[src/rtl/sisc_pkg.sv]
`default_nettype none
// ============================================================================
//  Module   : sisc_pkg
//  Brief    : Shared constants and types for the SISC execution/control core:
//             opcodes, ALU function codes, ALU operation encodings, FSM state
//             encoding and status-register bit positions.
//  Revision : 1.0 - initial release
// ============================================================================
package sisc_pkg;

   // Instruction opcodes (IR[31:28])
   localparam logic [3:0] OP_NOOP = 4'h0;
   localparam logic [3:0] OP_ALU  = 4'h1;
   localparam logic [3:0] OP_ADDI = 4'h2;
   localparam logic [3:0] OP_BRA  = 4'h4;
   localparam logic [3:0] OP_BRR  = 4'h5;
   localparam logic [3:0] OP_BNE  = 4'h6;
   localparam logic [3:0] OP_BNR  = 4'h7;
   localparam logic [3:0] OP_LOD  = 4'h8;
   localparam logic [3:0] OP_STR  = 4'h9;
   localparam logic [3:0] OP_HLT  = 4'hF;

   // Register-ALU function codes (IR[3:0])
   localparam logic [3:0] FUNCT_ADD = 4'h0;
   localparam logic [3:0] FUNCT_SUB = 4'h1;
   localparam logic [3:0] FUNCT_AND = 4'h2;
   localparam logic [3:0] FUNCT_OR  = 4'h3;
   localparam logic [3:0] FUNCT_XOR = 4'h4;
   localparam logic [3:0] FUNCT_NOT = 4'h5;
   localparam logic [3:0] FUNCT_SHL = 4'h6;
   localparam logic [3:0] FUNCT_SHR = 4'h7;

   // ALU operation encodings
   localparam logic [1:0] ALU_OP_REG  = 2'b00;  // RA op RB per FUNCT
   localparam logic [1:0] ALU_OP_IMM  = 2'b01;  // RA + sext(IMM), flags valid
   localparam logic [1:0] ALU_OP_ADDR = 2'b10;  // RA + sext(IMM), address only
   localparam logic [1:0] ALU_OP_PASS = 2'b11;  // pass RB through

   // Status register bit positions within {C,V,N,Z}
   localparam int STAT_C = 3;
   localparam int STAT_V = 2;
   localparam int STAT_N = 1;
   localparam int STAT_Z = 0;

   // Instruction-sequencing states
   typedef enum logic [2:0] {
      ST_START0    = 3'd0,
      ST_START1    = 3'd1,
      ST_FETCH     = 3'd2,
      ST_DECODE    = 3'd3,
      ST_EXECUTE   = 3'd4,
      ST_MEM       = 3'd5,
      ST_WRITEBACK = 3'd6,
      ST_HALT      = 3'd7
   } state_t;

   // True for any of the four conditional branch opcodes
   function automatic logic is_branch(input logic [3:0] opcode);
      return (opcode == OP_BRA) || (opcode == OP_BRR) ||
             (opcode == OP_BNE) || (opcode == OP_BNR);
   endfunction

endpackage : sisc_pkg
`default_nettype wire

[src/rtl/sisc_exec_ctrl_if.sv]
`default_nettype none
// ============================================================================
//  Module   : sisc_exec_ctrl_if
//  Brief    : Datapath <-> execution/control core bundle. The master modport is
//             the control core (drives strobes, ALU result, branch target);
//             the slave modport is the surrounding datapath.
//  Revision : 1.0 - initial release
// ============================================================================
interface sisc_exec_ctrl_if #(
   parameter int DW = 32,
   parameter int AW = 16
);
   // Datapath -> core
   logic [DW-1:0] IR;
   logic [DW-1:0] RSA;
   logic [DW-1:0] RSB;
   logic [3:0]    STAT;
   logic [AW-1:0] PC_INC;

   // Core -> datapath
   logic [DW-1:0] ALU_RESULT;
   logic [3:0]    CC;
   logic          CC_EN;
   logic [1:0]    ALU_OP;
   logic [AW-1:0] BR_ADDR;
   logic          BR_SEL;
   logic          RF_WE;
   logic          RD_SEL;
   logic          WB_SEL;
   logic          MM_SEL;
   logic          DM_WE;
   logic          PC_SEL;
   logic          PC_WRITE;
   logic          PC_RST;

   modport master (
      input  IR, RSA, RSB, STAT, PC_INC,
      output ALU_RESULT, CC, CC_EN, ALU_OP, BR_ADDR, BR_SEL, RF_WE, RD_SEL,
             WB_SEL, MM_SEL, DM_WE, PC_SEL, PC_WRITE, PC_RST
   );

   modport slave (
      output IR, RSA, RSB, STAT, PC_INC,
      input  ALU_RESULT, CC, CC_EN, ALU_OP, BR_ADDR, BR_SEL, RF_WE, RD_SEL,
             WB_SEL, MM_SEL, DM_WE, PC_SEL, PC_WRITE, PC_RST
   );

endinterface : sisc_exec_ctrl_if
`default_nettype wire

[src/rtl/sisc_alu_core.sv]
`default_nettype none
// ============================================================================
//  Module   : sisc_alu_core
//  Brief    : Combinational SISC ALU with {C,V,N,Z} status generation.
//             Build option SISC_SHIFT_EN: when defined, FUNCT 6/7 perform
//             logical shift left/right of RA by RB[4:0]; when undefined those
//             codes return 0 and no shifter is built.
//  Revision : 1.0 - initial release
// ============================================================================
module sisc_alu_core
   import sisc_pkg::*;
#(
   parameter int DW = 32
) (
   input  wire logic [1:0]    alu_op,
   input  wire logic [3:0]    funct,
   input  wire logic [DW-1:0] rsa,
   input  wire logic [DW-1:0] rsb,
   input  wire logic [15:0]   imm,
   output logic      [DW-1:0] result,
   output logic      [3:0]    cc
);

   localparam int SHW = $clog2(DW);

   logic [DW-1:0] w_imm_ext;
   logic [DW-1:0] w_add_b;
   logic          w_add_cin;
   logic [DW:0]   w_add_sum;
   logic          w_add_ovf;
   logic          w_arith;

   assign w_imm_ext = {{(DW-16){imm[15]}}, imm};

   // Select the second adder operand; SUB is RA + ~RB + 1 so carry means no-borrow
   always_comb begin
      w_add_b   = rsb;
      w_add_cin = 1'b0;
      case (alu_op)
         ALU_OP_REG: begin
            if (funct == FUNCT_SUB) begin
               w_add_b   = ~rsb;
               w_add_cin = 1'b1;
            end
         end
         ALU_OP_IMM,
         ALU_OP_ADDR: w_add_b = w_imm_ext;
         default:     w_add_b = rsb;
      endcase
   end

   // One shared adder for ADD, SUB, ADDI and address generation
   assign w_add_sum = {1'b0, rsa} + {1'b0, w_add_b} + {{DW{1'b0}}, w_add_cin};
   assign w_add_ovf = (rsa[DW-1] == w_add_b[DW-1]) && (w_add_sum[DW-1] != rsa[DW-1]);

`ifdef SISC_SHIFT_EN
   logic [DW-1:0] w_shl;
   logic [DW-1:0] w_shr;
   assign w_shl = rsa << rsb[SHW-1:0];
   assign w_shr = rsa >> rsb[SHW-1:0];
`endif

   // Result mux; w_arith marks results whose C/V come from the adder
   always_comb begin
      result  = '0;
      w_arith = 1'b0;
      case (alu_op)
         ALU_OP_REG: begin
            case (funct)
               FUNCT_ADD,
               FUNCT_SUB: begin
                  result  = w_add_sum[DW-1:0];
                  w_arith = 1'b1;
               end
               FUNCT_AND: result = rsa & rsb;
               FUNCT_OR:  result = rsa | rsb;
               FUNCT_XOR: result = rsa ^ rsb;
               FUNCT_NOT: result = ~rsa;
`ifdef SISC_SHIFT_EN
               FUNCT_SHL: result = w_shl;
               FUNCT_SHR: result = w_shr;
`endif
               default:   result = '0;
            endcase
         end
         ALU_OP_IMM,
         ALU_OP_ADDR: begin
            result  = w_add_sum[DW-1:0];
            w_arith = 1'b1;
         end
         default: result = rsb;
      endcase
   end

   // Status flags: logic, shift and pass-through clear C and V
   always_comb begin
      cc         = 4'b0000;
      cc[STAT_C] = w_arith ? w_add_sum[DW] : 1'b0;
      cc[STAT_V] = w_arith ? w_add_ovf     : 1'b0;
      cc[STAT_N] = result[DW-1];
      cc[STAT_Z] = (result == '0);
   end

endmodule : sisc_alu_core
`default_nettype wire

[src/rtl/sisc_exec_ctrl.sv]
`default_nettype none
// ============================================================================
//  Module   : sisc_exec_ctrl
//  Brief    : SISC multi-cycle execution/control core: instruction-sequencing
//             FSM, ALU (sisc_alu_core) and branch-target adder. All strobes are
//             decoded combinationally from the current state and IR.
//             Build option SISC_SHIFT_EN enables the ALU shifter.
//  Revision : 1.0 - initial release
// ============================================================================
module sisc_exec_ctrl
   import sisc_pkg::*;
#(
   parameter int DW = 32,
   parameter int AW = 16
) (
   input  wire logic          CLK,
   input  wire logic          RST_F,
   sisc_exec_ctrl_if.master   bus
);

   state_t        r_state;
   state_t        w_next_state;

   logic [3:0]    w_opcode;
   logic [3:0]    w_mm;
   logic [15:0]   w_imm;
   logic [3:0]    w_funct;
   logic          w_unused_ir;

   logic          w_is_mem;
   logic          w_br_abs;
   logic          w_br_cond;
   logic          w_br_taken;
   logic [1:0]    w_op_alu_op;
   logic [AW-1:0] w_br_rel;

   logic          w_cc_en;
   logic [1:0]    w_alu_op;
   logic          w_br_sel;
   logic          w_rf_we;
   logic          w_rd_sel;
   logic          w_wb_sel;
   logic          w_mm_sel;
   logic          w_dm_we;
   logic          w_pc_sel;
   logic          w_pc_write;
   logic          w_pc_rst;

   // IR field extraction; RA/RB index the register file outside this block
   assign w_opcode    = bus.IR[31:28];
   assign w_mm        = bus.IR[27:24];
   assign w_imm       = bus.IR[15:0];
   assign w_funct     = bus.IR[3:0];
   assign w_unused_ir = ^bus.IR[23:16];

   // Instruction-class decode
   assign w_is_mem   = (w_opcode == OP_LOD) || (w_opcode == OP_STR);
   assign w_br_abs   = (w_opcode == OP_BRA) || (w_opcode == OP_BNE);
   assign w_br_cond  = |(bus.STAT & w_mm);
   assign w_br_taken = ((w_opcode == OP_BRA) || (w_opcode == OP_BRR)) ?  w_br_cond :
                       ((w_opcode == OP_BNE) || (w_opcode == OP_BNR)) ? !w_br_cond :
                       1'b0;
   assign w_op_alu_op = (w_opcode == OP_ADDI) ? ALU_OP_IMM  :
                        w_is_mem              ? ALU_OP_ADDR :
                                                ALU_OP_REG;

   // Branch-target adder: relative targets wrap modulo 2^AW
   assign w_br_rel    = bus.PC_INC + AW'(w_imm);
   assign bus.BR_ADDR = w_br_abs ? AW'(w_imm) : w_br_rel;

   // State register; reset abandons any instruction in flight
   always_ff @(posedge CLK or negedge RST_F) begin
      if (!RST_F) begin
         r_state <= ST_START0;
      end else begin
         r_state <= w_next_state;
      end
   end

   // Next-state: fixed five-cycle instruction loop, HLT parks in HALT
   always_comb begin
      w_next_state = r_state;
      case (r_state)
         ST_START0:    w_next_state = ST_START1;
         ST_START1:    w_next_state = ST_FETCH;
         ST_FETCH:     w_next_state = ST_DECODE;
         ST_DECODE:    w_next_state = (w_opcode == OP_HLT) ? ST_HALT : ST_EXECUTE;
         ST_EXECUTE:   w_next_state = ST_MEM;
         ST_MEM:       w_next_state = ST_WRITEBACK;
         ST_WRITEBACK: w_next_state = ST_FETCH;
         ST_HALT:      w_next_state = ST_HALT;
         default:      w_next_state = ST_START0;
      endcase
   end

   // Output decode: every strobe defaults low outside the state that uses it
   always_comb begin
      w_cc_en    = 1'b0;
      w_alu_op   = ALU_OP_REG;
      w_br_sel   = 1'b0;
      w_rf_we    = 1'b0;
      w_rd_sel   = 1'b0;
      w_wb_sel   = 1'b0;
      w_mm_sel   = 1'b0;
      w_dm_we    = 1'b0;
      w_pc_sel   = 1'b0;
      w_pc_write = 1'b0;
      w_pc_rst   = 1'b0;
      case (r_state)
         ST_START0: begin
            w_pc_rst = 1'b1;
         end
         ST_FETCH: begin
            w_pc_write = 1'b1;
            w_pc_sel   = 1'b0;
         end
         ST_DECODE: begin
            if (is_branch(w_opcode)) begin
               w_br_sel = w_br_abs;
               if (w_br_taken) begin
                  w_pc_write = 1'b1;
                  w_pc_sel   = 1'b1;
               end
            end
         end
         ST_EXECUTE: begin
            w_alu_op = w_op_alu_op;
            w_cc_en  = (w_opcode == OP_ALU) || (w_opcode == OP_ADDI);
            w_mm_sel = w_is_mem && (w_mm != 4'h0);
         end
         ST_MEM: begin
            w_alu_op = w_op_alu_op;
            w_mm_sel = w_is_mem && (w_mm != 4'h0);
            w_dm_we  = (w_opcode == OP_STR);
         end
         ST_WRITEBACK: begin
            w_alu_op = w_op_alu_op;
            w_mm_sel = w_is_mem && (w_mm != 4'h0);
            case (w_opcode)
               OP_ALU: begin
                  w_rf_we  = 1'b1;
                  w_wb_sel = 1'b1;
                  w_rd_sel = 1'b0;
               end
               OP_ADDI: begin
                  w_rf_we  = 1'b1;
                  w_wb_sel = 1'b1;
                  w_rd_sel = 1'b1;
               end
               OP_LOD: begin
                  w_rf_we  = 1'b1;
                  w_wb_sel = 1'b0;
                  w_rd_sel = 1'b1;
               end
               default: w_rf_we = 1'b0;
            endcase
         end
         default: w_pc_rst = 1'b0;
      endcase
   end

   assign bus.CC_EN    = w_cc_en;
   assign bus.ALU_OP   = w_alu_op;
   assign bus.BR_SEL   = w_br_sel;
   assign bus.RF_WE    = w_rf_we;
   assign bus.RD_SEL   = w_rd_sel;
   assign bus.WB_SEL   = w_wb_sel;
   assign bus.MM_SEL   = w_mm_sel;
   assign bus.DM_WE    = w_dm_we;
   assign bus.PC_SEL   = w_pc_sel;
   assign bus.PC_WRITE = w_pc_write;
   assign bus.PC_RST   = w_pc_rst;

   sisc_alu_core #(
      .DW (DW)
   ) u_alu (
      .alu_op (w_alu_op),
      .funct  (w_funct),
      .rsa    (bus.RSA),
      .rsb    (bus.RSB),
      .imm    (w_imm),
      .result (bus.ALU_RESULT),
      .cc     (bus.CC)
   );

endmodule : sisc_exec_ctrl
`default_nettype wire

[src/flat_wrapper.sv]
// flat-port wrapper written by rule: the top's interface ports become plain ports
module sisc_exec_ctrl_flat import sisc_pkg::*;
#(
   parameter int DW = 32,
   parameter int AW = 16
)
  (CLK, RST_F, bus_IR, bus_RSA, bus_RSB, bus_STAT, bus_PC_INC, bus_ALU_RESULT, bus_CC, bus_CC_EN, bus_ALU_OP, bus_BR_ADDR, bus_BR_SEL, bus_RF_WE, bus_RD_SEL, bus_WB_SEL, bus_MM_SEL, bus_DM_WE, bus_PC_SEL, bus_PC_WRITE, bus_PC_RST);
  sisc_exec_ctrl_if #(.DW(DW), .AW(AW)) bus_i ();
  input  wire logic CLK;
  input  wire logic RST_F;
  input wire logic [$bits(bus_i.IR)-1:0] bus_IR;
  input wire logic [$bits(bus_i.RSA)-1:0] bus_RSA;
  input wire logic [$bits(bus_i.RSB)-1:0] bus_RSB;
  input wire logic [$bits(bus_i.STAT)-1:0] bus_STAT;
  input wire logic [$bits(bus_i.PC_INC)-1:0] bus_PC_INC;
  output wire logic [$bits(bus_i.ALU_RESULT)-1:0] bus_ALU_RESULT;
  output wire logic [$bits(bus_i.CC)-1:0] bus_CC;
  output wire logic [$bits(bus_i.CC_EN)-1:0] bus_CC_EN;
  output wire logic [$bits(bus_i.ALU_OP)-1:0] bus_ALU_OP;
  output wire logic [$bits(bus_i.BR_ADDR)-1:0] bus_BR_ADDR;
  output wire logic [$bits(bus_i.BR_SEL)-1:0] bus_BR_SEL;
  output wire logic [$bits(bus_i.RF_WE)-1:0] bus_RF_WE;
  output wire logic [$bits(bus_i.RD_SEL)-1:0] bus_RD_SEL;
  output wire logic [$bits(bus_i.WB_SEL)-1:0] bus_WB_SEL;
  output wire logic [$bits(bus_i.MM_SEL)-1:0] bus_MM_SEL;
  output wire logic [$bits(bus_i.DM_WE)-1:0] bus_DM_WE;
  output wire logic [$bits(bus_i.PC_SEL)-1:0] bus_PC_SEL;
  output wire logic [$bits(bus_i.PC_WRITE)-1:0] bus_PC_WRITE;
  output wire logic [$bits(bus_i.PC_RST)-1:0] bus_PC_RST;
  assign bus_i.IR = bus_IR;
  assign bus_i.RSA = bus_RSA;
  assign bus_i.RSB = bus_RSB;
  assign bus_i.STAT = bus_STAT;
  assign bus_i.PC_INC = bus_PC_INC;
  assign bus_ALU_RESULT = bus_i.ALU_RESULT;
  assign bus_CC = bus_i.CC;
  assign bus_CC_EN = bus_i.CC_EN;
  assign bus_ALU_OP = bus_i.ALU_OP;
  assign bus_BR_ADDR = bus_i.BR_ADDR;
  assign bus_BR_SEL = bus_i.BR_SEL;
  assign bus_RF_WE = bus_i.RF_WE;
  assign bus_RD_SEL = bus_i.RD_SEL;
  assign bus_WB_SEL = bus_i.WB_SEL;
  assign bus_MM_SEL = bus_i.MM_SEL;
  assign bus_DM_WE = bus_i.DM_WE;
  assign bus_PC_SEL = bus_i.PC_SEL;
  assign bus_PC_WRITE = bus_i.PC_WRITE;
  assign bus_PC_RST = bus_i.PC_RST;
  sisc_exec_ctrl #(.DW(DW), .AW(AW)) u_core (.CLK(CLK), .RST_F(RST_F), .bus(bus_i));
endmodule
[config.mk]
export PLATFORM = ihp-sg13g2
export DESIGN_NAME = sisc_exec_ctrl_flat
export DESIGN_NICKNAME = d
export VERILOG_FILES = /design/src/rtl/sisc_pkg.sv /design/src/rtl/sisc_exec_ctrl_if.sv /design/src/rtl/sisc_alu_core.sv /design/src/rtl/sisc_exec_ctrl.sv /design/src/flat_wrapper.sv
export SDC_FILE = /design/constraint.sdc
export NUM_CORES = 1
export LEC_CHECK = 0
export ABC_CLOCK_PERIOD_IN_PS = 3500
export BUFFER_PORTS_ARGS = -buffer_cell sg13g2_buf_2
export CORE_MARGIN = 18
export CORE_UTILIZATION = 55
export CTS_CLUSTER_DIAMETER = 40
export DETAILED_ROUTE_END_ITERATION = 6
export MAX_ROUTING_LAYER = Metal4
export PLACE_DENSITY_LB_ADDON = 0.05
export SLEW_MARGIN = 30
export SYNTH_ARGS = -nofsm -noshare
export SYNTH_HDL_FRONTEND = slang
export SYNTH_SLANG_ARGS = --single-unit
[constraint.sdc]
create_clock -name CLK -period 3.5 [get_ports CLK]
set_clock_uncertainty 0.2 [all_clocks]
set_input_delay 0.175 -clock CLK [delete_from_list [all_inputs] [get_ports CLK]]
set_output_delay 0.175 -clock CLK [all_outputs]
set_load 0.02 [all_outputs]
==> impl_summary.txt <==
----------------------------------------------------
[Run status]
  Status ... complete, but fails checks
  Violated checks ... setup timing

[Global routing]
  Routing usage on Metal4 ... 0.0573%
  Number of global-route vias before repair ... 9051
  Overflow after GRT ... 0
  Largest net degree at the start of global routing ... 9
  Number of antenna violations at the first check in global routing ... 0
  First-pass GRT wire length ... 56600 microns
  Metal3 usage ... 25.0%
  Routing usage on Metal2 ... 35.8%
  Peak-usage layer in the global routing report ... Metal2
  Overall routing resource usage ... 20.7%

[Route]
  Drt wl/cell ... 24.0 microns
  Number of nets with antenna violations after detailed routing ... 0
  Initial DRT Pass Iterations ... 6
  Vias ... 9680
  DRC Markers ... 0
  Iteration-0 DRC Markers ... 664
  Via density per instance ... 6.27
  Final wirelength ... 37000 microns

[Hold path]
  Class of the worst hold path ... input port to asynchronous set/reset pin

[Layout]
  Biggest registers after layout ... u_core.r_state: 3 flops
  Ant. Diodes ... 0
  Post-route cell area ... 14800 sq um
  Filler cells ... 1095
  Largest register by flop count ... u_core.r_state
  Signed area change from the synthesized netlist to the final layout ... 33.1%
  Final net count ... 1662
  Max reg flops ... 3
  Share of post-route cells with drive strength above 1 ... 18.1%

[Setup path]
  Most numerous cell on the critical path ... sg13g2_buf_1
  Slowest stage cell on the critical path ... sg13g2_or4_1
  Crit. End Element ... output port
  Type of origin of the critical path ... flop
  Crit path arrival time ... 3.47 ns
  Max Fanout on Critical Path ... 8
  Crit Reg-Reg Startpoint ... u_core.r_state[0]
  Terminus of the critical flop-to-flop path ... u_core.r_state[1]
  Worst reg-to-reg setup slack ... 2.57 ns
  Worst Reg2Reg Path Length in Cells ... 3
  Crit Path Category ... flop to output port
  Largest stage delay, worst path ... 0.23 ns
  WP data required ... 3.12 ns

[Clocking]
  Number of buffers created by CTS ... 3
  Clock edge transition at the registers on the reported setup and hold paths ... 0.02 ns
  Root buf cell ... sg13g2_buf_8
  Buffers from clock root to sink, at most ... 2
  Clock sinks ... 3
  CTS H-tree depth ... 1
  Clock tree from TritonCTS ... built
  Latest clock arrival within the worst-skew pair ... 0.12 ns

[Place]
  Port bufs ... 173
  Post-detail-place hpwl ... 30200 microns
  Post-detailed-placement cell area ... 13900 sq um
  Gp weighted congestion ... 0.711
  Setup slack at placement ... -0.311 ns

[Power]
  Switching power of the nets ... 0.849 mW
  Register share of total power ... 5.0%
  Combinational Power Share ... 90.1%
  Switching part of the total power ... 52.8%
  Leakage power ... 387 nW
  Internal cell power ... 0.758 mW
  Final Total Pwr ... 1.61 mW
  Power Dens Cells ... 109 nW/um^2
  Clock network power share ... 4.9%
  VDD IR max ... 9360 uV

[Logic synthesis]
  Top cell type's share of synthesized area ... 12.7%
  Net count of the mapped netlist ... 1249
  Top post-synthesis cells by count ... sg13g2_o21ai_1 (156), sg13g2_a21oi_1 (132), sg13g2_nand2_1 (111)
  Number of flip-flops and latches in the synthesized netlist ... 3
  Main area contributors after synthesis ... sg13g2_o21ai_1 (13%), sg13g2_a21oi_1 (11%), sg13g2_xnor2_1 (8.9%), sg13g2_nand2_1 (7.3%), sg13g2_buf_1 (5.9%)
  Biggest area consumer among synthesized cells ... sg13g2_o21ai_1
  Mean Syn Cell Area ... 9.82 sq um
  Sequential area share after synthesis ... 1.32%
  Post-synth cell types ... 39
  Post-synthesis instance area ... 11100 sq um
  Synthesized netlist cell count ... 1131
  Warning count from the yosys run ... 1
  Count leader, synth ... sg13g2_o21ai_1
  Post-synth top flop ... sg13g2_dfrbpq_1

[Run]
  Max-cap violations ... 0

[Floorplanning]
  Well-tap cell count ... 0
  Floorplan die width ... 178 microns
  Placeable core region ... 19800 sq um
  Number of top-level pins ... 182
  Vertical extent of the die ... 178 microns
  Die area ... 31700 sq um
  Number of placement rows ... 37
  Initial Utilization ... 56.1%

[Timing]
  Worst slack on hold paths ... 0.0413 ns
  Minimum period implied by the final worst setup slack ... 3.84 ns
  Pins over their slew limit ... 0
  Pins over their fanout limit ... 0
  Setup slack after layout ... -0.342 ns
  Unrepaired setup endpoints after global routing ... yes
  Final worst path period share ... 110%
  Max Fclk ... 260 MHz
  Relative slew margins ... 84.4%
  Final count of negative-setup-slack endpoints ... 10
  Final hold viol count ... 0
  Slew at the pin closest to its max-slew limit ... 0.390 ns

----------------------------------------------------
cell families after synthesis:
kind of cell           synth area share (%)
flip-flops                             1.32
XOR/XNOR                               12.5
buffers and inverters                  13.8
AND/OR/NAND/NOR                        39.1
AO/OA/AOI/OAI                          32.3
multiplexers                          0.980
how the worst max path moves through the flow:
stage                            startpoint                 to  slack [ns]  cells after the start
after floorplan           u_core.r_state[2]          bus_CC[1]        0.14                     22
after global placement    u_core.r_state[2]          bus_CC[0]       -0.26                     22
after detailed placement         bus_IR[31]          bus_CC[0]       -0.31                     23
after CTS                 u_core.r_state[2]          bus_CC[0]       -0.10                     22
after global routing      u_core.r_state[2]  bus_ALU_RESULT[8]       -0.52                     33
final                     u_core.r_state[2]  bus_ALU_RESULT[8]       -0.34                     33
critical path: cells and delay by family (launching register included):
family                 cells  cell delay (ns)
AND/OR/NAND/NOR            4             0.57
AO/OA/AOI/OAI              3             0.41
flip-flops                 1             0.19
multiplexers               1             0.18
XOR/XNOR                   1             0.12
buffers and inverters     24             1.89
through the flow:
stage | utilization, % | cells | TNS, ns
after global placement | 70.2 | 1484 | -0.674
after CTS | 73.2 | 1530 | -0.335
after detailed placement | 70.2 | 1484 | -1.37
final | 74.6 | 1543 | -2.26
after global routing | 74.6 | 1543 | -4.17
after floorplan | - | 1131 | 0
final cells by class:
type	count	area [sq um]	area share, %
Sequential cell	3	149	1.01
Clock inverter	1	5.44	0.0368
Inverter	67	376	2.54
Timing Repair Buffer	532	4540	30.7
Multi-Input combinational cell	937	9640	65.2
Clock buffer	3	70.8	0.479
cells in the final DEF, fill, tap and decap left out, types with 3 or more instances in the layout:
cell type,Yosys,layout
sg13g2_inv_1,65,64
sg13g2_xor2_1,28,28
sg13g2_and2_1,26,25
sg13g2_nor2_1,69,67
sg13g2_nand2_1,111,111
sg13g2_nor2b_1,9,8
sg13g2_a21oi_2,0,6
sg13g2_nand4_1,29,29
sg13g2_or4_1,10,10
sg13g2_nor3_1,36,34
sg13g2_or3_1,6,6
sg13g2_nor3_2,2,4
sg13g2_or2_1,25,25
sg13g2_a21o_1,28,28
sg13g2_and4_1,6,6
sg13g2_a21oi_1,132,126
sg13g2_buf_2,16,212
sg13g2_o21ai_1,156,156
sg13g2_nand3_1,43,43
sg13g2_a22oi_1,25,25
sg13g2_and3_1,5,5
sg13g2_buf_1,90,299
sg13g2_nor2_2,1,3
sg13g2_inv_2,1,3
sg13g2_buf_8,11,19
sg13g2_nor4_2,3,16
sg13g2_buf_4,7,5
sg13g2_nand2b_1,24,23
sg13g2_mux2_1,6,6
sg13g2_nand3b_1,19,19
sg13g2_xnor2_1,68,68
sg13g2_nor4_1,39,26
sg13g2_a221oi_1,24,24
power by group through the flow:
stage | Clock, mW | Combinational, mW | Sequential [mW]
final | 0.0789 | 1.45 | 0.0808
after global routing | 0.0814 | 1.56 | 0.0829
after global placement | 0 | 1.28 | 0.0785
after CTS | 0.0794 | 1.36 | 0.0805
after floorplan | 0 | 0.834 | 0.0771
after detailed placement | 0 | 1.29 | 0.0797
what timing repair did:
item | in CTS | in global routing
setup buffers | 43 | 14
hold buffers | 0 | 0
resized for setup | 30 | 21
endpoints found under the setup margin | 8 | 14
pin swaps | 40 | 13
layer usage:
| metal | routed length (microns) | share of wire, % |
|---|---|---|
| Metal2 | 16700 | 45 |
| Metal3 | 17500 | 47 |
| Metal4 | 2780 | 7.5 |
| Metal5 | 0 | 0 |
No activity file was read; power rests on OpenSTA's default activity.
